### src/rtl/trigger_link_reset_ctrl.sv
// Power-up and relink sequencer for the trigger fiber links: it walks the QPLL, MMCM and GTX TX
// reset chain, waits for every enabled link to lock, and raises links_ready only once status has settled.
module trigger_link_reset_ctrl #(
    parameter int PLL_RST_CYCLES = 16,
    parameter int LOCK_TIMEOUT   = 4000,
    parameter int SETTLE_CYCLES  = 64
) (
    input  logic       clk_40,
    input  logic       reset,
    input  logic       force_relink,
    input  logic [3:0] link_mask,
    input  logic [3:0] tx_pll_locked,
    input  logic       mmcm_locked,
    input  logic [3:0] tx_reset_done,
    input  logic [3:0] tx_sync_done,
    output logic       txpll_rst,
    output logic       mmcm_rst,
    output logic       gtx_tx_rst,
    output logic       trg_rst,
    output logic       links_ready,
    output logic [2:0] state,
    output logic [7:0] retry_count,
    output logic       timeout_err
);

    typedef enum logic [2:0] {
        ST_RST          = 3'd0,
        ST_WAIT_PLL     = 3'd1,
        ST_WAIT_MMCM    = 3'd2,
        ST_WAIT_RSTDONE = 3'd3,
        ST_WAIT_SYNC    = 3'd4,
        ST_SETTLE       = 3'd5,
        ST_READY        = 3'd6
    } state_t;

    logic [3:0]  pll_p0, pll_p1;
    logic        mmcm_p0, mmcm_p1;
    logic [3:0]  rdone_p0, rdone_p1;
    logic [3:0]  sync_p0, sync_p1;

    state_t      cur_state, nxt_state;
    logic [15:0] timer;
    logic        retry_inc, timeout_set, entering;
    logic        pll_ok, mmcm_ok, rdone_ok, sync_ok, all_ok, lock_tmo;

    // Two-flop synchronizers for the asynchronous status inputs
    always_ff @(posedge clk_40) begin
        if (reset) begin
            pll_p0   <= '0;
            pll_p1   <= '0;
            mmcm_p0  <= 1'b0;
            mmcm_p1  <= 1'b0;
            rdone_p0 <= '0;
            rdone_p1 <= '0;
            sync_p0  <= '0;
            sync_p1  <= '0;
        end else begin
            pll_p0   <= tx_pll_locked;
            pll_p1   <= pll_p0;
            mmcm_p0  <= mmcm_locked;
            mmcm_p1  <= mmcm_p0;
            rdone_p0 <= tx_reset_done;
            rdone_p1 <= rdone_p0;
            sync_p0  <= tx_sync_done;
            sync_p1  <= sync_p0;
        end
    end

    // Masked-off links count as good; the mask is used live so changes apply immediately
    assign pll_ok   = &(pll_p1 | ~link_mask);
    assign mmcm_ok  = mmcm_p1;
    assign rdone_ok = &(rdone_p1 | ~link_mask);
    assign sync_ok  = &(sync_p1 | ~link_mask);
    assign all_ok   = pll_ok & mmcm_ok & rdone_ok & sync_ok;
    assign lock_tmo = (timer == 16'(LOCK_TIMEOUT - 1));

    always_comb begin
        nxt_state   = cur_state;
        retry_inc   = 1'b0;
        timeout_set = 1'b0;
        case (cur_state)
            ST_RST:
                if (timer == 16'(PLL_RST_CYCLES - 1)) nxt_state = ST_WAIT_PLL;
            ST_WAIT_PLL:
                if (pll_ok) nxt_state = ST_WAIT_MMCM;
                else if (lock_tmo) begin
                    nxt_state   = ST_RST;
                    retry_inc   = 1'b1;
                    timeout_set = 1'b1;
                end
            ST_WAIT_MMCM:
                if (mmcm_ok) nxt_state = ST_WAIT_RSTDONE;
                else if (lock_tmo) begin
                    nxt_state   = ST_RST;
                    retry_inc   = 1'b1;
                    timeout_set = 1'b1;
                end
            ST_WAIT_RSTDONE:
                if (rdone_ok) nxt_state = ST_WAIT_SYNC;
                else if (lock_tmo) begin
                    nxt_state   = ST_RST;
                    retry_inc   = 1'b1;
                    timeout_set = 1'b1;
                end
            ST_WAIT_SYNC:
                if (sync_ok) nxt_state = ST_SETTLE;
                else if (lock_tmo) begin
                    nxt_state   = ST_RST;
                    retry_inc   = 1'b1;
                    timeout_set = 1'b1;
                end
            ST_SETTLE:
                if (!all_ok) begin
                    nxt_state = ST_RST;
                    retry_inc = 1'b1;
                end else if (timer == 16'(SETTLE_CYCLES - 1)) nxt_state = ST_READY;
            ST_READY:
                if (!(pll_ok && mmcm_ok)) begin
                    nxt_state = ST_RST;
                    retry_inc = 1'b1;
                end
            default:
                nxt_state = ST_RST;
        endcase
        // A manual relink is not a retry and beats every other transition
        if (force_relink) begin
            nxt_state   = ST_RST;
            retry_inc   = 1'b0;
            timeout_set = 1'b0;
        end
    end

    assign entering = (nxt_state != cur_state) || force_relink;

    // Outputs are registered decodes of the next state, so they line up with the state register
    always_ff @(posedge clk_40) begin
        if (reset) begin
            cur_state   <= ST_RST;
            timer       <= '0;
            retry_count <= '0;
            timeout_err <= 1'b0;
            txpll_rst   <= 1'b1;
            mmcm_rst    <= 1'b1;
            gtx_tx_rst  <= 1'b1;
            trg_rst     <= 1'b1;
            links_ready <= 1'b0;
        end else begin
            cur_state   <= nxt_state;
            timer       <= entering ? 16'd0 : timer + 16'd1;
            if (retry_inc && retry_count != 8'hFF) retry_count <= retry_count + 8'd1;
            if (timeout_set) timeout_err <= 1'b1;
            txpll_rst   <= (nxt_state == ST_RST);
            mmcm_rst    <= (nxt_state == ST_RST) || (nxt_state == ST_WAIT_PLL);
            gtx_tx_rst  <= (nxt_state == ST_RST) || (nxt_state == ST_WAIT_PLL) ||
                           (nxt_state == ST_WAIT_MMCM);
            trg_rst     <= (nxt_state == ST_RST) || (nxt_state == ST_WAIT_PLL) ||
                           (nxt_state == ST_WAIT_MMCM) || (nxt_state == ST_WAIT_RSTDONE);
            links_ready <= (nxt_state == ST_READY);
        end
    end

    assign state = cur_state;

endmodule

### config.mk
export PLATFORM = asap7
export DESIGN_NAME = trigger_link_reset_ctrl
export DESIGN_NICKNAME = d
export VERILOG_FILES = /design/src/rtl/trigger_link_reset_ctrl.sv
export SDC_FILE = /design/constraint.sdc
export NUM_CORES = 1
export LEC_CHECK = 0
export BUFFER_PORTS_ARGS = -buffer_cell BUFx2_ASAP7_75t_R
export CAP_MARGIN = 20
export CORE_AREA = 1.5 1.5 8.4 11.3
export CORNER = TC
export CTS_BUF_LIST = BUFx4_ASAP7_75t_R
export DETAILED_ROUTE_END_ITERATION = 16
export DIE_AREA = 0 0 9.9 12.8
export GPL_ROUTABILITY_DRIVEN = 0
export PLACE_DENSITY = 0.89
export SLEW_MARGIN = 20
export SYNTH_ARGS = -nofsm -noshare
export SYNTH_HDL_FRONTEND = slang
export SYNTH_SLANG_ARGS = --single-unit
### constraint.sdc
# times in ps, capacitances in fF
create_clock -name clk_40 -period 905 [get_ports clk_40]
set_input_delay 90.5 -clock clk_40 [delete_from_list [all_inputs] [get_ports clk_40]]
set_output_delay 90.5 -clock clk_40 [all_outputs]
set_load 2 [all_outputs]
### asap7_excerpts/config.mk
# From asap7/config.mk (excerpt)
# A value set with ?= is a default, which the design's own settings replace.
export DONT_USE_CELLS          = *x1p*_ASAP7* *xp*_ASAP7*
export DONT_USE_CELLS          += SDF* ICG*
export IO_PLACER_H             ?= M4
export IO_PLACER_V             ?= M5
export PLACE_DENSITY ?= 0.60
export MIN_ROUTING_LAYER       ?= M2
export MIN_CLK_ROUTING_LAYER   ?= M4
export MAX_ROUTING_LAYER       ?= M7
### asap7_excerpts/tech.lef
# From asap7/lef/asap7_tech_1x_201209.lef (excerpt)
LAYER M1
  TYPE ROUTING ;
  DIRECTION VERTICAL ;
  PITCH 0.036 ;
  WIDTH 0.018 ;
END M1
LAYER M2
  TYPE ROUTING ;
  DIRECTION HORIZONTAL ;
  WIDTH 0.018 ;
  PITCH 0.045 0.036 ;
END M2
LAYER M3
  TYPE ROUTING ;
  DIRECTION VERTICAL ;
  PITCH 0.036 ;
  WIDTH 0.018 ;
END M3
LAYER M4
  TYPE ROUTING ;
  DIRECTION HORIZONTAL ;
  PITCH 0.048 ;
  WIDTH 0.024 ;
END M4
LAYER M5
  TYPE ROUTING ;
  DIRECTION VERTICAL ;
  PITCH 0.048 ;
  WIDTH 0.024 ;
END M5
LAYER M6
  TYPE ROUTING ;
  DIRECTION HORIZONTAL ;
  PITCH 0.064 ;
  WIDTH 0.032 ;
END M6
LAYER M7
  TYPE ROUTING ;
  DIRECTION VERTICAL ;
  PITCH 0.064 ;
  WIDTH 0.032 ;
  TYPE ROUTING ;
  DIRECTION VERTICAL ;
END M7
# From asap7/lef/asap7sc7p5t_28_R_1x_220121a.lef (excerpt)
SITE asap7sc7p5t
  CLASS CORE ;
  SIZE 0.054 BY 0.270 ;
END asap7sc7p5t
### asap7_excerpts/setRC.tcl
# From asap7/setRC.tcl (excerpt)
# Resistance in kohm and capacitance in fF, per um of wire. Final timing uses extracted values instead.
set_layer_rc -layer M2 -resistance 4.62311E-02 -capacitance 1.84542E-01
set_layer_rc -layer M3 -resistance 3.63251E-02 -capacitance 1.53955E-01
set_layer_rc -layer M4 -resistance 2.03083E-02 -capacitance 1.89434E-01
set_layer_rc -layer M5 -resistance 1.93005E-02 -capacitance 1.71593E-01
set_layer_rc -layer M6 -resistance 1.18619E-02 -capacitance 1.76146E-01
set_layer_rc -layer M7 -resistance 1.25311E-02 -capacitance 1.47030E-01
set_wire_rc -signal -resistance 3.23151E-02 -capacitance 1.73323E-01
set_wire_rc -clock -resistance 5.13971E-02 -capacitance 1.44549E-01
### asap7_excerpts/cells.lib
/* Parts of the Liberty data used for synthesis and timing (excerpt, values as in the source). It
   holds, for a selection of cell families, the type with the most instances after synthesis of run
   1. It also covers part of the worst setup path after layout of run 1. Some of that path's arcs
   have their delay table, in full. Of an arc's conditions, only those that set its delay on the
   path are kept. Units and nominal conditions, the same in each file, are given once. Everything
   else is left out. */
/* asap7/lib/NLDM/asap7sc7p5t_INVBUF_RVT_TT_nldm_220122.lib.gz */
library (asap7sc7p5t_INVBUF_RVT_TT_nldm_211120) {
  delay_model : table_lookup;
  capacitive_load_unit (1,ff);
  leakage_power_unit : "1pW";
  time_unit : "1ps";
  voltage_unit : "1V";
  nom_temperature : 25;
  nom_voltage : 0.7;
  operating_conditions (PVT_0P7V_25C) {
    process : 1;
    temperature : 25;
    voltage : 0.7;
  }
  cell (INVx1_ASAP7_75t_R) {
    area : 0.04374;
    leakage_power () {
      value : 51.1588;
    }
    pin (Y) {
      direction : output;
      function : "!A";
    }
    pin (A) {
      direction : input;
      capacitance : 0.619928;
    }
  }
}
/* asap7/lib/NLDM/asap7sc7p5t_SEQ_RVT_TT_nldm_220123.lib */
library (asap7sc7p5t_SEQ_RVT_TT_nldm_220123) {
  cell (DFFHQNx1_ASAP7_75t_R) {
    area : 0.2916;
    leakage_power () {
      value : 229.737;
    }
    pin (QN) {
      direction : output;
      function : "IQN";
    }
    pin (CLK) {
      direction : input;
      capacitance : 0.474736;
    }
    pin (D) {
      direction : input;
      capacitance : 0.558822;
    }
    ff (IQN,IQNN) {
      clocked_on : "CLK";
      next_state : "!D";
    }
  }
}
/* asap7/lib/NLDM/asap7sc7p5t_SIMPLE_RVT_TT_nldm_211120.lib.gz */
library (asap7sc7p5t_SIMPLE_RVT_TT_nldm_211120) {
  lu_table_template (delay_template_7x7_x1) {
    variable_1 : input_net_transition;
    variable_2 : total_output_net_capacitance;
  }
  cell (AND2x2_ASAP7_75t_R) {
    area : 0.08748;
    leakage_power () {
      value : 149.786;
    }
    pin (Y) {
      direction : output;
      function : "(A * B)";
    }
    pin (A) {
      direction : input;
      capacitance : 0.483326;
    }
    pin (B) {
      direction : input;
      capacitance : 0.526322;
    }
  }
  cell (NOR2x1_ASAP7_75t_R) {
    area : 0.08748;
    leakage_power () {
      value : 82.0628;
    }
    pin (Y) {
      direction : output;
      function : "(!A * !B)";
    }
    pin (A) {
      direction : input;
      capacitance : 1.00136;
    }
    pin (B) {
      direction : input;
      capacitance : 1.01718;
    }
  }
  cell (OR3x1_ASAP7_75t_R) {
    area : 0.08748;
    leakage_power () {
      value : 98.7865;
    }
    pin (Y) {
      direction : output;
      function : "(A) + (B) + (C)";
    }
    pin (A) {
      direction : input;
      capacitance : 0.591509;
    }
    pin (B) {
      direction : input;
      capacitance : 0.553062;
    }
    pin (C) {
      direction : input;
      capacitance : 0.553348;
    }
  }
  cell (OR4x1_ASAP7_75t_R) {
    area : 0.10206;
    pin (Y) {
      direction : output;
      function : "(A) + (B) + (C) + (D)";
      timing () {
        related_pin : "B";
        timing_sense : positive_unate;
        timing_type : combinational;
        cell_fall (delay_template_7x7_x1) {
          index_1 ("5, 10, 20, 40, 80, 160, 320");
          index_2 ("0.72, 1.44, 2.88, 5.76, 11.52, 23.04, 46.08");
          values ( \
            "34.338, 38.4063, 45.0185, 56.0514, 75.7499, 113.464, 188.187", \
            "35.3552, 39.434, 46.0291, 57.0658, 76.7878, 114.492, 189.221", \
            "37.5363, 41.6042, 48.1986, 59.2439, 78.9521, 116.69, 191.4", \
            "42.1769, 46.2311, 52.866, 63.899, 83.5631, 121.275, 196.013", \
            "49.3899, 53.6617, 60.4896, 71.8317, 91.7006, 129.451, 204.191", \
            "60.6361, 65.0833, 72.185, 83.6649, 103.801, 142.077, 216.887", \
            "78.3083, 83.2131, 90.7215, 102.581, 122.955, 161.18, 236.412" \
          );
        }
      }
    }
    pin (A) {
      direction : input;
      capacitance : 0.596175;
    }
    pin (B) {
      direction : input;
      capacitance : 0.551855;
    }
    pin (C) {
      direction : input;
      capacitance : 0.547777;
    }
    pin (D) {
      direction : input;
      capacitance : 0.567232;
    }
  }
  cell (XNOR2x2_ASAP7_75t_R) {
    area : 0.16038;
    pin (Y) {
      direction : output;
      function : "(A * B) + (!A * !B)";
      timing () {
        related_pin : "B";
        timing_sense : negative_unate;
        timing_type : combinational;
        when : "!A";
        cell_rise (delay_template_7x7_x1) {
          index_1 ("5, 10, 20, 40, 80, 160, 320");
          index_2 ("1.44, 2.88, 5.76, 11.52, 23.04, 46.08, 92.16");
          values ( \
            "28.2009, 31.5034, 37.5101, 49.0756, 71.9245, 117.524, 208.631", \
            "29.7374, 33.0178, 39.0257, 50.5758, 73.4686, 119.048, 210.176", \
            "32.7222, 36.0274, 42.0367, 53.5888, 76.4557, 122.054, 213.177", \
            "37.669, 40.9712, 46.978, 58.5278, 81.3783, 126.973, 218.096", \
            "44.5061, 47.8157, 53.7842, 65.2982, 88.2336, 133.836, 224.96", \
            "53.7529, 57.0743, 63.1054, 74.6642, 97.5038, 143.118, 234.351", \
            "66.361, 69.7337, 75.8047, 87.4162, 110.3, 156.066, 247.003" \
          );
        }
      }
    }
    pin (A) {
      direction : input;
      capacitance : 0.972655;
    }
    pin (B) {
      direction : input;
      capacitance : 0.940348;
    }
  }
}
# --- Word level (Yosys, flattened, before mapping) ---
# Cells that the tools add are included.
classes:
  add_sub_neg: 2
  n_eq_ne: 15
  n_mux: 22
  n_bitwise: 7
  reduce_logical: 12
ops:
  columns: ["operator", "n"]
  rows:
  - ["3-bit two-way mux", 10]
  - ["3-bit one-hot mux with 7 select lines", 1]
  - ["16-bit by 1-bit adder with 16-bit output (second input constant)", 1]
  - ["16-bit by 12-bit == test with 1-bit output (second input constant)", 1]
  - ["16-bit by 4-bit == test with 1-bit output (second input constant)", 1]
  - ["16-bit by 6-bit == test with 1-bit output (second input constant)", 1]
  - ["3-bit by 2-bit == test with 1-bit output (second input constant)", 4]
  - ["3-bit == test (second input constant)", 4]
  - ["4-bit OR", 3]
  - ["4-bit AND reduction", 3]
  - ["1-bit two-way mux", 9]
  - ["8-bit by 1-bit adder with 8-bit output (second input constant)", 1]
  - ["8-bit != test (second input constant)", 1]
  - ["3-bit by 1-bit == test with 1-bit output (second input constant)", 2]
  - ["3-bit zero test", 2]
  - ["1-bit one-hot mux with 6 select lines", 1]
  - ["1-bit logical OR", 4]
  - ["4-bit NOT", 1]
  - ["1-bit one-hot mux with 4 select lines", 1]
  - ["1-bit bitwise AND", 3]
  - ["3-bit != test", 1]
  - ["1-bit logical AND", 2]
  - ["2-bit OR reduction", 1]
word_totals:
  register_bits: 59
  output_inout_bits: 17
  elab_cells: 75

# --- Longest topological paths before layout ---
# Gate-level depths: netlist of run 1.
depth:
  word_depth: 13
  ltp_mapped: 9
  depth_no_buf: 7

# --- Worst setup path before layout of run 1 ---
# Ideal clock, no wire load.
synth_timing:
  path_type: "reg2reg"
  startpoint: "register timer[0]"
  endpoint: "register timer[15]"
  setup_time_ps: 14.2
  t_arrival_ps: 347.2
  t_required_ps: 890.8
  setup_slack_ps: 543.7
  stages_incl_launch_ff: 8
  path_buffers: 0
  period_less_slack_ps: 361.3
  cell_sequence: "DFFHQNx1 -> OR4x2 -> OR4x2 -> OR3x2 -> OR2x6 -> OR4x1 -> XOR2x2 -> AND2x4"
synth_via:
  elab_chain_len: 8
  elab_cells_between_ends: 17
  classes_between: "1 x add/sub; 4 x eq/ne; 10 x mux; 2 x reduce/logical"
synth_rtl:
  columns: ["element", "line", "rtl"]
  rows:
  - ["start, declared", "42", "logic [15:0] timer;"]
  - ["start signal, assigned", "149", "timer <= entering ? 16'd0 : timer + 16'd1;"]
  - ["16-bit by 6-bit == test with 1-bit output or 16-bit by 12-bit == test with 1-bit output (tied branches)", "116, 75", null]
  - ["3-bit two-way mux, on equally long branches (2 in a row)", null, null]
  - ["3-bit one-hot mux with 7 select lines", "81", "case (cur_state)"]
  - ["3-bit two-way mux", "126", "if (force_relink) begin"]
  - ["3-bit != test", "133", "assign entering = (nxt_state != cur_state) || force_relink;"]
  - ["1-bit logical OR", "133", null]
  - ["2-bit OR reduction (no line)", null, null]
# Several ways; a longest one is shown, not always the timed one.
# A chain may end at the register's enable or synchronous reset.

# --- Worst setup path after layout of run 1 ---
layout_timing:
  startpoint: "register timer[9]"
  endpoint: "register retry_count[0]"
layout_via:
  elab_chain_len: 6
  elab_cells_between_ends: 9
  classes_between: "1 x eq/ne; 7 x mux; 1 x reduce/logical"
layout_rtl:
  columns: ["element", "line", "rtl"]
  rows:
  - ["16-bit by 12-bit == test with 1-bit output (*)", "75", "assign lock_tmo = (timer == 16'(LOCK_TIMEOUT - 1));"]
  - ["1-bit two-way mux (*)", null, null]
  - ["1-bit two-way mux, on equally long branches", null, null]
  - ["1-bit one-hot mux with 6 select lines (*)", "81", null]
  - ["1-bit two-way mux (*)", "126", null]
  - ["1-bit logical AND (*)", "150", "if (retry_inc && retry_count != 8'hFF) retry_count <= retry_count + 8'd1;"]
  - ["end signal, assigned", "150", null]
  - ["end, declared", "22", "output logic [7:0] retry_count,"]
# Mark *: on every way between the ends. The rest lies on a longest branch, timed or not.

# --- The excerpt's cells in the synthesized netlist of run 1 ---
synth_cells_by_type:
  columns: ["cell_type", "n", "area_um2"]
  rows:
  - ["DFFHQNx1", 59, 17.204]
  - ["AND2x2", 29, 2.537]
  - ["INVx1", 27, 1.181]
  - ["NOR2x1", 18, 1.575]
  - ["OR3x1", 13, 1.137]
  - ["OR4x1", 9, 0.919]
  - ["XNOR2x2", 2, 0.321]
  - ["other types (32)", 113, 13.020]
  - ["all cells", 270, 37.893]

# --- Slew, load and delay along the final worst setup path of run 1 ---
# Loads are pin plus wire capacitance. Wire resistance can move a delay away from a plain table lookup.
layout_path_start:
  path_type: "reg2reg"
  launch_clk_at_ps: 60.4
layout_path_arcs:
  columns: ["cell_type", "pins", "edges", "wire_delay_in_ps", "input_slew_ps", "output_load_fF", "arc_delay_ps", "out_arrival_ps"]
  rows:
  - ["DFFHQNx1", "CLK -> QN", "rise -> fall", 0.0, 20.2, 5.47, 74.9, 135.3]
  - ["OR4x1", "B -> Y", "fall -> fall", 0.6, 53.2, 0.79, 44.9, 180.9]
  - ["OR5x1", "E -> Y", "fall -> fall", 0.1, 14.9, 0.72, 47.4, 228.4]
  - ["OR4x1", "D -> Y", "fall -> fall", 0.1, 16.1, 2.17, 46.1, 274.5]
  - ["AO211x2", "B -> Y", "fall -> fall", 0.2, 24.9, 2.73, 31.3, 306.1]
  - ["AO22x1", "A2 -> Y", "fall -> fall", 0.6, 15.9, 10.57, 60.7, 367.4]
  - ["XNOR2x2", "B -> Y", "fall -> rise", 2.5, 81.7, 0.68, 42.9, 412.8]
  - ["AND2x2", "B -> Y", "rise -> rise", 0.1, 11.8, 0.72, 19.8, 432.7]
layout_path_end:
  t_arrival_ps: 432.7
  t_required_ps: 954.8
  setup_slack_ps: 522.1

==> metrics.md, run 1 <==
| Metric | Value |
|---|---|
| Status | `complete, no violations` |
| CP arrival | `433 ps` |
| Worst VDD drop | `0.727 mV` |
| Max incr delay on CP | `75 ps` |
| Post-Syn Instances | `270` |
| Total GRT Usage | `0.0592` |
| Critical Path Fanout Max | `12` |
| Die H | `12.8 um` |
| Die width | `9.90 um` |
| Sequential share of power | `0.580` |
| Ant. Diodes | `0` |
| Largest net degree at the start of global routing | `22` |
| Period utilization | `0.423` |
| CTS Hold Buffers Added | `0` |
| Syn. warnings | `1` |
| Final net count | `327` |
| CP bufs+invs | `0` |
| Max_cap viols | `0` |
| Most used cell, CP | `OR4x1` |
| RSZ-0062 raised after global routing | `no` |
| Crit end category | `flop` |
| Starting Density | `0.585` |
| Post-synth ARST share | `0` |
| CTS tree | `done` |
| M4 Wirelength | `49 um` |
| Worst reg2reg setup slack | `522 ps` |
| Crit. Startpoint | `timer[9]$_SDFF_PP0_` |
| Slew Limit Headroom | `0.627` |
| Worst EP required | `955 ps` |
| Yosys top cell by area | `DFFHQNx1` |
| Final hold violations | `0` |
| Switch Pwr | `34.0 uW` |
| Fin Setup TNS | `0 ps` |
| Slowest stage cell, crit path | `DFFHQNx1` |
| Worst hold margin | `46.2 ps` |
| Cell Area, Synth | `37.9 um2` |
| Setup violators final | `0` |
| Worst-margin pin slew | `119 ps` |
| Int Pwr | `102 uW` |
| Reg-to-Reg Start | `timer[9]$_SDFF_PP0_` |
| CP Cell Sequence | `OR4x1 -> OR5x1 -> OR4x1 -> AO211x2 -> AO22x1 -> XNOR2x2 -> AND2x2` |
| Overall Power | `136 uW` |
| M3 wire len | `325 um` |
| Fin. max-slew vios | `0` |
| Clock share of power | `0.371` |
| Clk_skew | `3.91 ps` |
| Clock latency on the worst-skew pair | `61 ps` |
| Net Sw Frac | `0.250` |
| Share of layout cells above drive strength 1 | `0.375` |
| Logic gate share of total power | `0.049` |
| Mapped Nets | `290` |
| Port Buffers | `36` |
| Total Routed Length | `594 um` |
| Fin crit period | `383 ps` |
| Synth top area cells | `DFFHQNx1, AND2x2, NOR2x1, AND3x1, INVx1` |
| Worst hold path stage count | `2` |
| # Post-CTS Setup Buffers | `0` |
| Most instantiated cells after synthesis | `DFFHQNx1, AND2x2, INVx1` |
| Routed vias/inst | `6.32` |
| Vias in the first global route | `2292` |
| TritonCTS Buffers | `9` |
| Avg Inst Size Synth | `0.140 um2` |
| Area fraction of the dominant cell type after synthesis | `0.454` |
| CTS resizes | `0` |
| Clk slew on worst S/H paths | `21 ps` |
| Number of synthesized register bits | `59` |
| Top delay family on crit path | `simple AND/OR/NAND/NOR gates` |
| First-pass iteration count of the detailed router | `4` |
| WL/cell | `1.55 um` |
| # clock sinks | `59` |
| Core Region | `64.8 um2` |
| F_max | `2610 MHz` |
| H-tree lvl count | `3` |
| Seq/Total Area, Yosys | `0.454` |
| Post-synthesis cell type count | `39` |
| RR Endpoint | `retry_count[0]$_SDFFE_PP0P_` |
| ANT nets after route | `0` |
| Most common cell in the netlist | `DFFHQNx1` |
| Gr ovfl total | `0` |
| Die area | `127 um2` |
| PD cells | `3150 nW/um2` |
| DRT M2 WL | `194 um` |
| CTS Buffer Depth | `2` |
| Crit path to | `retry_count[0]$_SDFFE_PP0P_` |
| Hold WC Path Type | `in -> reg` |
| # rows | `35` |
| Main synth FF type | `DFFHQNx1` |
| Final HPWL DP | `466 um` |
| CP Class | `reg -> reg` |
| Startpoint type of the worst setup path | `flop` |
| Post-route DRC | `0` |
| Reg2Reg Depth | `7` |
| # IOs | `37` |
| Leakage | `0.0390 uW` |
| Synth-to-layout area growth | `14.0%` |
| Final setup margin | `522 ps` |
| Crit. path cell count | `7` |
| Global-route wire length before repair | `962 um` |
| DRT iter0 DRCs | `45` |
| Post-Place Setup Slack | `511 ps` |
| Vias | `2415` |
| Clock root buffer | `BUFx4` |
## worst min-delay path by stage
stage | start | end | slack (ps)
after floorplan | rdone_p0[0]$_SDFF_PP0_ | rdone_p1[0]$_SDFF_PP0_ | 49
after global placement | pll_p0[1]$_SDFF_PP0_ | pll_p1[1]$_SDFF_PP0_ | 49
after detailed placement | rdone_p0[2]$_SDFF_PP0_ | rdone_p1[2]$_SDFF_PP0_ | 49
after CTS | tx_reset_done[2] | rdone_p0[2]$_SDFF_PP0_ | 44
after global routing | tx_reset_done[2] | rdone_p0[2]$_SDFF_PP0_ | 42
final | tx_reset_done[2] | rdone_p0[2]$_SDFF_PP0_ | 46
## layout make-up
cell class              count  area (um2)
fillers                   319        21.6
multi-input cells         173        18.6
flip-flops and latches     59        17.2
repair buffers             36        2.62
well taps                  70        2.04
inverters                  28        1.24
clock buffers               9       0.919
clock inverters             7       0.525
## flip-flops by register name (all words and copies together), names as in the netlist
signal       flops
pll_p1           4
sync_p0          4
sync_p1          4
rdone_p0         4
trg_rst          1
txpll_rst        1
gtx_tx_rst       1
timeout_err      1
links_ready      1
pll_p0           4
state            3
mmcm_p0          1
mmcm_rst         1
rdone_p1         4
retry_count      8
timer           16
mmcm_ok          1
## power groups by stage
| stage | combinational (uW) | sequential [uW] | clock (uW) |
|---|---|---|---|
| floorplan | 4.88 | 82.0 | 0 |
| global placement | 6.60 | 82.0 | 0 |
| detailed placement | 6.72 | 82.1 | 0 |
| CTS | 6.74 | 79.0 | 51.2 |
| global route | 7.03 | 79.0 | 53.7 |
| finish | 6.71 | 79.0 | 50.5 |
## routing by layer
metal,up-vias,track usage,part of all wire
M7,-,0,0
M6,0,0,0
M5,2,0.0328,0.042
M4,30,0.0274,0.082
M3,115,0.129,0.55
M2,1257,0.0995,0.33
M1,1011,-,-
## layout by cell type, fill, tap and decap left out, types with 3 or more instances in the layout
cell type and count:
NOR2x1 18, AND3x1 15, OA211x2 5, AOI21x1 3
XOR2x2 5, AND2x2 29, INVx1 27, AND4x1 4
OR4x1 9, AO22x1 3, OAI21x1 10, BUFx4 9
OR3x1 13, OR2x2 5, BUFx2 36, AND5x1 3
INVx2 4, AOI22x1 6, AO21x1 4, NAND2x1 10
AND3x2 3, DFFHQNx1 59, OA21x2 5, AOI221x1 3
## kinds of logic (layout without fill, tap and decap cells)
group / after synthesis / in the layout / synth area share
and+or+nand+nor: 118 / 118 / 0.292
DFF: 59 / 59 / 0.454
AOI/OAI and AO/OA: 48 / 48 / 0.170
buffers and inverters: 38 / 80 / 0.0543
xor gates and xnor gates: 7 / 7 / 0.0296
## through the flow
stage	cells	instance area, um2	util
3_3_place_gp	366	41.7	0.644
6_report	382	43.2	0.666
2_1_floorplan	270	37.9	-
5_1_grt	382	43.2	0.666
3_5_place_dp	366	41.7	0.644
4_1_cts	382	43.2	0.666
## worst reg2reg max path: stages (launching register included)
cell and delay, ps:
DFFHQNx1 75, OR4x1 46, OR5x1 48, OR4x1 46, AO211x2 32, AO22x1 61
XNOR2x2 45, AND2x2 20
No activity file was read; power rests on OpenSTA's default activity.
==> inputs of run 2 (changes only) <==
--- a/config.mk
+++ b/config.mk
@@ -7,13 +7,13 @@
 export LEC_CHECK = 0
 export BUFFER_PORTS_ARGS = -buffer_cell BUFx2_ASAP7_75t_R
 export CAP_MARGIN = 20
-export CORE_AREA = 1.5 1.5 8.4 11.3
+export CORE_AREA = 1.5 1.5 8.7 11.8
 export CORNER = TC
 export CTS_BUF_LIST = BUFx4_ASAP7_75t_R
 export DETAILED_ROUTE_END_ITERATION = 16
-export DIE_AREA = 0 0 9.9 12.8
+export DIE_AREA = 0 0 10.2 13.3
 export GPL_ROUTABILITY_DRIVEN = 0
-export PLACE_DENSITY = 0.89
+export PLACE_DENSITY = 0.86
 export SLEW_MARGIN = 20
 export SYNTH_ARGS = -nofsm -noshare
 export SYNTH_HDL_FRONTEND = slang
==> constraint.sdc (replaced) <==
# times in ps, capacitances in fF
create_clock -name clk_40 -period 350 [get_ports clk_40]
set_input_delay 35 -clock clk_40 [delete_from_list [all_inputs] [get_ports clk_40]]
set_output_delay 35 -clock clk_40 [all_outputs]
set_load 2 [all_outputs]
==> run 2 against run 1 <==
Effect of this change: core utilization shrank 1.3 points; count of clock-buffer cells in the layout is the same; first-iteration DRC count shrank 29%; total power grew to 2.6 times the previous value; clock power grew to 2.6 times the previous value; non-clock buffer count grew 41; global-route usage grew 0.42 points; sequential share of layout area shrank 3.1 points; largest cell class unchanged; via count grew 11%; die area grew 7.1%; hold slack lost 40 ps.
==> metrics.md, run 2 (same netlist as run 1, synthesis figures left out) <==
| Metric | Value |
|---|---|
| Status | `complete, no violations` |
| Top delay family on crit path | `simple AND/OR/NAND/NOR gates` |
| ANT nets after route | `0` |
| Non-Filler Instances | `428` |
| Core Region | `71.7 um2` |
| Slew Limit Headroom | `0.788` |
| Critical Path Fanout Max | `8` |
| F_max | `2920 MHz` |
| Starting Density | `0.528` |
| Post-route DRC | `0` |
| Die width | `10.2 um` |
| DRT iter0 DRCs | `32` |
| Period utilization | `0.978` |
| DRT M2 WL | `212 um` |
| CTS Buffer Depth | `2` |
| Max_cap viols | `0` |
| Final net count | `369` |
| Global-route wire length before repair | `1090 um` |
| Routed vias/inst | `6.25` |
| # fillers | `353` |
| Port Buffers | `36` |
| Clk_skew | `4.17 ps` |
| Total GRT Usage | `0.0634` |
| Die area | `136 um2` |
| Inst Count DP | `397` |
| Synth-to-layout area growth | `23.7%` |
| First-pass iteration count of the detailed router | `4` |
| Startpoint type of the worst setup path | `flop` |
| TritonCTS Buffers | `9` |
| Clk slew on worst S/H paths | `22 ps` |
| Setup violators final | `0` |
| Int Pwr | `267 uW` |
| Most common cell after layout, fill and taps aside | `DFFHQNx1` |
| Worst EP required | `403 ps` |
| Clock latency on the worst-skew pair | `62 ps` |
| Switch Pwr | `91.9 uW` |
| PD cells | `7660 nW/um2` |
| Die H | `13.3 um` |
| Crit end category | `flop` |
| Final Core Density | `0.653` |
| Leakage | `0.0457 uW` |
| Fin. max-slew vios | `0` |
| RSZ-0062 raised after global routing | `no` |
| Vias | `2675` |
| CP Cell Sequence | `OR4x1 -> OR5x1 -> OR4x1 -> AOI221x1 -> AND4x1 -> OA21x2 -> AND3x2` |
| Slowest stage cell, crit path | `DFFHQNx1` |
| Fin crit period | `342 ps` |
| WL/cell | `1.60 um` |
| CP arrival | `395 ps` |
| CP bufs+invs | `0` |
| CTS tree | `done` |
| Largest net degree at the start of global routing | `20` |
| # Post-CTS Setup Buffers | `0` |
| Clock root buffer | `BUFx4` |
| Total Routed Length | `683 um` |
| Overall Power | `359 uW` |
| Worst VDD drop | `2.06 mV` |
| Hold WC Path Type | `in -> reg` |
| CP Class | `reg -> reg` |
| Max incr delay on CP | `66 ps` |
| Share of layout cells above drive strength 1 | `0.455` |
| Most used cell, CP | `OR4x1` |
| Final hold violations | `0` |
| Max Used Layer | `M5` |
| Post-layout instance area | `46.9 um2` |
| # IOs | `37` |
| Biggest regs | `timer: 16 flops, retry_count: 8 flops` |
| Sequential share of power | `0.567` |
| Logic gate share of total power | `0.062` |
| Largest register by flop count | `timer` |
| Area after DPL | `44.3 um2` |
| M3 wire len | `372 um` |
| Ant. Diodes | `0` |
| Vias in the first global route | `2639` |
| Gr ovfl total | `0` |
| M4 Wirelength | `71 um` |
| # rows | `37` |
| Most frequent cells in the layout | `DFFHQNx1, BUFx2, AND2x2` |
| Worst-margin pin slew | `67.8 ps` |
| H-tree lvl count | `3` |
| Clock share of power | `0.371` |
| # clock sinks | `59` |
| Fin Setup TNS | `0 ps` |
| Max reg flops | `16` |
| Final HPWL DP | `511 um` |
| Net Sw Frac | `0.256` |
==> run 2: worst min-delay path: stages <==
cell and delay, ps:
BUFx2 15, BUFx2 17, AND2x2 17
==> run 2: layer usage <==
metal  track usage  up-vias
M1               -     1097
M3           0.139      133
M5          0.0270        0
M4          0.0432       22
M7               0        -
M6               0        0
M2           0.101     1423
==> run 2: power by group through the flow <==
stage,Combinational (uW),Clock [uW],Sequential (uW)
finish,22.2,133,204
global route,23.2,140,204
detailed placement,19.1,0,212
CTS,21.7,133,204
global placement,18.6,0,212
floorplan,12.6,0,212
==> run 2: layout make-up <==
cell class | count | area (um2) | share of cell area
multi-input combinational | 174 | 18.7 | 0.400
sequential | 59 | 17.2 | 0.367
timing repair buffer | 77 | 6.07 | 0.129
tap | 74 | 2.16 | 0.0460
inverter | 28 | 1.24 | 0.0264
clock buffer | 9 | 0.919 | 0.0196
clock inverter | 7 | 0.525 | 0.0112
==> run 2: what timing repair did <==
| action | 4_1_cts | 5_1_grt |
|---|---|---|
| hold endpoints to repair | 14 | 0 |
| hold buffers | 14 | 0 |
| setup endpoints to repair | 0 | 22 |
| gates resized for setup | 0 | 2 |
==> run 2: worst paths after layout <==
path                            depth (start not counted)  slack (ps)                    from                     end
worst max register to register                          7           8    timer[11]$_SDFF_PP0_    timer[10]$_SDFF_PP0_
worst min-delay path                                    3           6        tx_reset_done[2]  rdone_p0[2]$_SDFF_PP0_
worst max-delay path                                    7           8    timer[11]$_SDFF_PP0_    timer[10]$_SDFF_PP0_
worst min register to register                          1          46  rdone_p0[1]$_SDFF_PP0_  rdone_p1[1]$_SDFF_PP0_
==> run 2: stage by stage <==
stage | setup WS [ps] | hold slack (ps)
6_report | 7.86 | 6.30
5_1_grt | 0.269 | 2.98
4_1_cts | 0.00897 | 4.67
3_5_place_dp | -3.01 | 49.2
3_3_place_gp | 0.486 | 49.0
2_1_floorplan | -9.34 | 41.0
==> inputs of run 3 (changes only) <==
--- a/config.mk
+++ b/config.mk
@@ -13,6 +13,7 @@
 export DETAILED_ROUTE_END_ITERATION = 16
 export DIE_AREA = 0 0 10.2 13.3
 export GPL_ROUTABILITY_DRIVEN = 0
+export MAX_ROUTING_LAYER = M5
 export PLACE_DENSITY = 0.86
 export SLEW_MARGIN = 20
 export SYNTH_ARGS = -nofsm -noshare
==> run 3 against run 2 <==
Effect of this change: largest power group unchanged; critical endpoint is now timer[11]$_SDFF_PP0_; worst setup slack got worse by 2.4 ps; sequential power barely moved; first-iteration DRC count fell by 3.1%; combinational power barely moved; non-clock buffer count rose by 1; global-route usage rose by 2.4 points; routed wire length rose by 3.1%; via count rose by 1.4%.
==> metrics.md, run 3 (same netlist as run 1, synthesis figures left out) <==
| Metric | Value |
|---|---|
| Total Routed Length | `704 um` |
| Share of layout cells above drive strength 1 | `0.454` |
| Total GRT Usage | `0.0870` |
| Ant. Diodes | `0` |
| Global-route wire length before repair | `1150 um` |
| Gr ovfl total | `0` |
| Largest register by flop count | `timer` |
| F_max | `2900 MHz` |
| Clock latency on the worst-skew pair | `62 ps` |
| Post-route DRC | `0` |
| Slowest stage cell, crit path | `DFFHQNx1` |
| Port Buffers | `36` |
| Int Pwr | `267 uW` |
| Core Region | `71.7 um2` |
| Die H | `13.3 um` |
| Slew Limit Headroom | `0.779` |
| Worst EP required | `402 ps` |
| Die area | `136 um2` |
| Final net count | `370` |
| Switch Pwr | `90.9 uW` |
| TritonCTS Buffers | `9` |
| Clk_skew | `3.88 ps` |
| Max incr delay on CP | `61 ps` |
| # clock sinks | `59` |
| CP Class | `reg -> reg` |
| Final hold violations | `0` |
| CTS Buffer Depth | `2` |
| CP bufs+invs | `2` |
| Routed vias/inst | `6.32` |
| Post-layout instance area | `46.9 um2` |
| First-pass iteration count of the detailed router | `4` |
| Crit end category | `flop` |
| ANT nets after route | `0` |
| Biggest regs | `timer: 16 flops, retry_count: 8 flops` |
| Final setup margin | `5.47 ps` |
| Setup violators final | `0` |
| Critical Path Fanout Max | `8` |
| Clock root buffer | `BUFx4` |
| Fin. max-slew vios | `0` |
| Area after DPL | `44.3 um2` |
| Final HPWL DP | `512 um` |
| Vias | `2712` |
| CP arrival | `397 ps` |
| # rows | `37` |
| Clk slew on worst S/H paths | `22 ps` |
| Worst-margin pin slew | `70.6 ps` |
| Net Sw Frac | `0.254` |
| Largest net degree at the start of global routing | `20` |
| Hold WC Path Type | `in -> reg` |
| DRT iter0 DRCs | `31` |
| CP Cell Sequence | `BUFx3 -> AND3x1 -> AND4x1 -> AND5x1 -> AOI221x1 -> BUFx3 -> AOI211x1 -> OA21x2 -> AND3x2` |
| # IOs | `37` |
| Worst hold margin | `7.24 ps` |
| Most frequent cells in the layout | `DFFHQNx1, BUFx2, AND2x2` |
| Sequential share of power | `0.569` |
| Fin crit period | `345 ps` |
| Leakage | `0.0459 uW` |
| Non-Filler Instances | `429` |
| Fin Setup TNS | `0 ps` |
| Post-Place Setup Slack | `-3.90 ps` |
| Max reg flops | `16` |
| Inst Count DP | `397` |
| WL/cell | `1.64 um` |
| Max_cap viols | `0` |
| Worst VDD drop | `1.89 mV` |
| CTS tree | `done` |
| Vias in the first global route | `2637` |
| Die width | `10.2 um` |
| Top delay family on crit path | `simple AND/OR/NAND/NOR gates` |
| PD cells | `7630 nW/um2` |
| Most common cell after layout, fill and taps aside | `DFFHQNx1` |
| Status | `complete, no violations` |
| Clock share of power | `0.369` |
| Startpoint type of the worst setup path | `flop` |
| Most used cell, CP | `BUFx3` |
| Logic gate share of total power | `0.062` |
| Period utilization | `0.984` |
| H-tree lvl count | `3` |
| Synth-to-layout area growth | `23.9%` |
| Starting Density | `0.528` |
==> run 3: changes by cell type in the layout (fill, tap and decap cells not counted) <==
cell	previous run	this run
DFFHQNx2	1	0
DFFHQNx1	58	59
INVx2	2	3
INVx4	2	3
INVx3	4	2
BUFx3	26	27
==> run 3: power groups by stage <==
stage	Combinational, uW	Sequential, uW	Clock (uW)
2_1_floorplan	12.6	212	0
3_3_place_gp	18.6	212	0
3_5_place_dp	19.0	212	0
4_1_cts	21.9	204	132
5_1_grt	23.1	204	139
6_report	22.2	204	132
==> run 3: area by class of cell <==
cell class / instances / area [um2]
Timing Repair Buffer: 78 / 6.15
Inverter: 28 / 1.24
Fill cell: 343 / 24.8
Sequential cell: 59 / 17.2
Clock inverter: 7 / 0.525
Multi-Input combinational cell: 174 / 18.7
Tap cell: 74 / 2.16
Clock buffer: 9 / 0.919
==> run 3: stage by stage <==
stage	power, uW	util
2_1_floorplan	224	-
3_3_place_gp	230	0.617
3_5_place_dp	231	0.617
4_1_cts	358	0.653
5_1_grt	366	0.654
6_report	358	0.654
==> run 3: worst reg2reg max path, stage delays in order (launching register included) <==
cell and delay, ps:
DFFHQNx1 61, BUFx3 25, AND3x1 26, AND4x1 35, AND5x1 44, AOI221x1 21, BUFx3 27, AOI211x1 22
OA21x2 40, AND3x2 34
==> run 3: final timing paths <==
path | start | to | slack, ps | cells after the start
setup reg to reg | timer[10]$_SDFF_PP0_ | timer[11]$_SDFF_PP0_ | 5 | 9
hold / removal | tx_pll_locked[3] | pll_p0[3]$_SDFF_PP0_ | 7 | 3
hold reg to reg | pll_p0[0]$_SDFF_PP0_ | pll_p1[0]$_SDFF_PP0_ | 48 | 1
setup / recovery | timer[10]$_SDFF_PP0_ | timer[11]$_SDFF_PP0_ | 5 | 9
==> run 3: what timing repair did <==
action / 4_1_cts / 5_1_grt
endpoints found under the setup margin: 1 / 17
gates resized for setup: 0 / 1
hold endpoints to repair: 14 / 0
gates cloned: 1 / 0
setup buffers: 0 / 1
pin swaps: 0 / 2
hold buffers: 14 / 0
==> run 3: layer usage <==
metal  GRT usage  vias up  share of wire  routed length, um
M7             -        -              0                  0
M6             -        0              0                  0
M5        0.0318        0          0.045                 32
M4        0.0331       28          0.097                 68
M3         0.146      148           0.55                389
M2         0.113     1437           0.30                214
M1             -     1099              -                  -
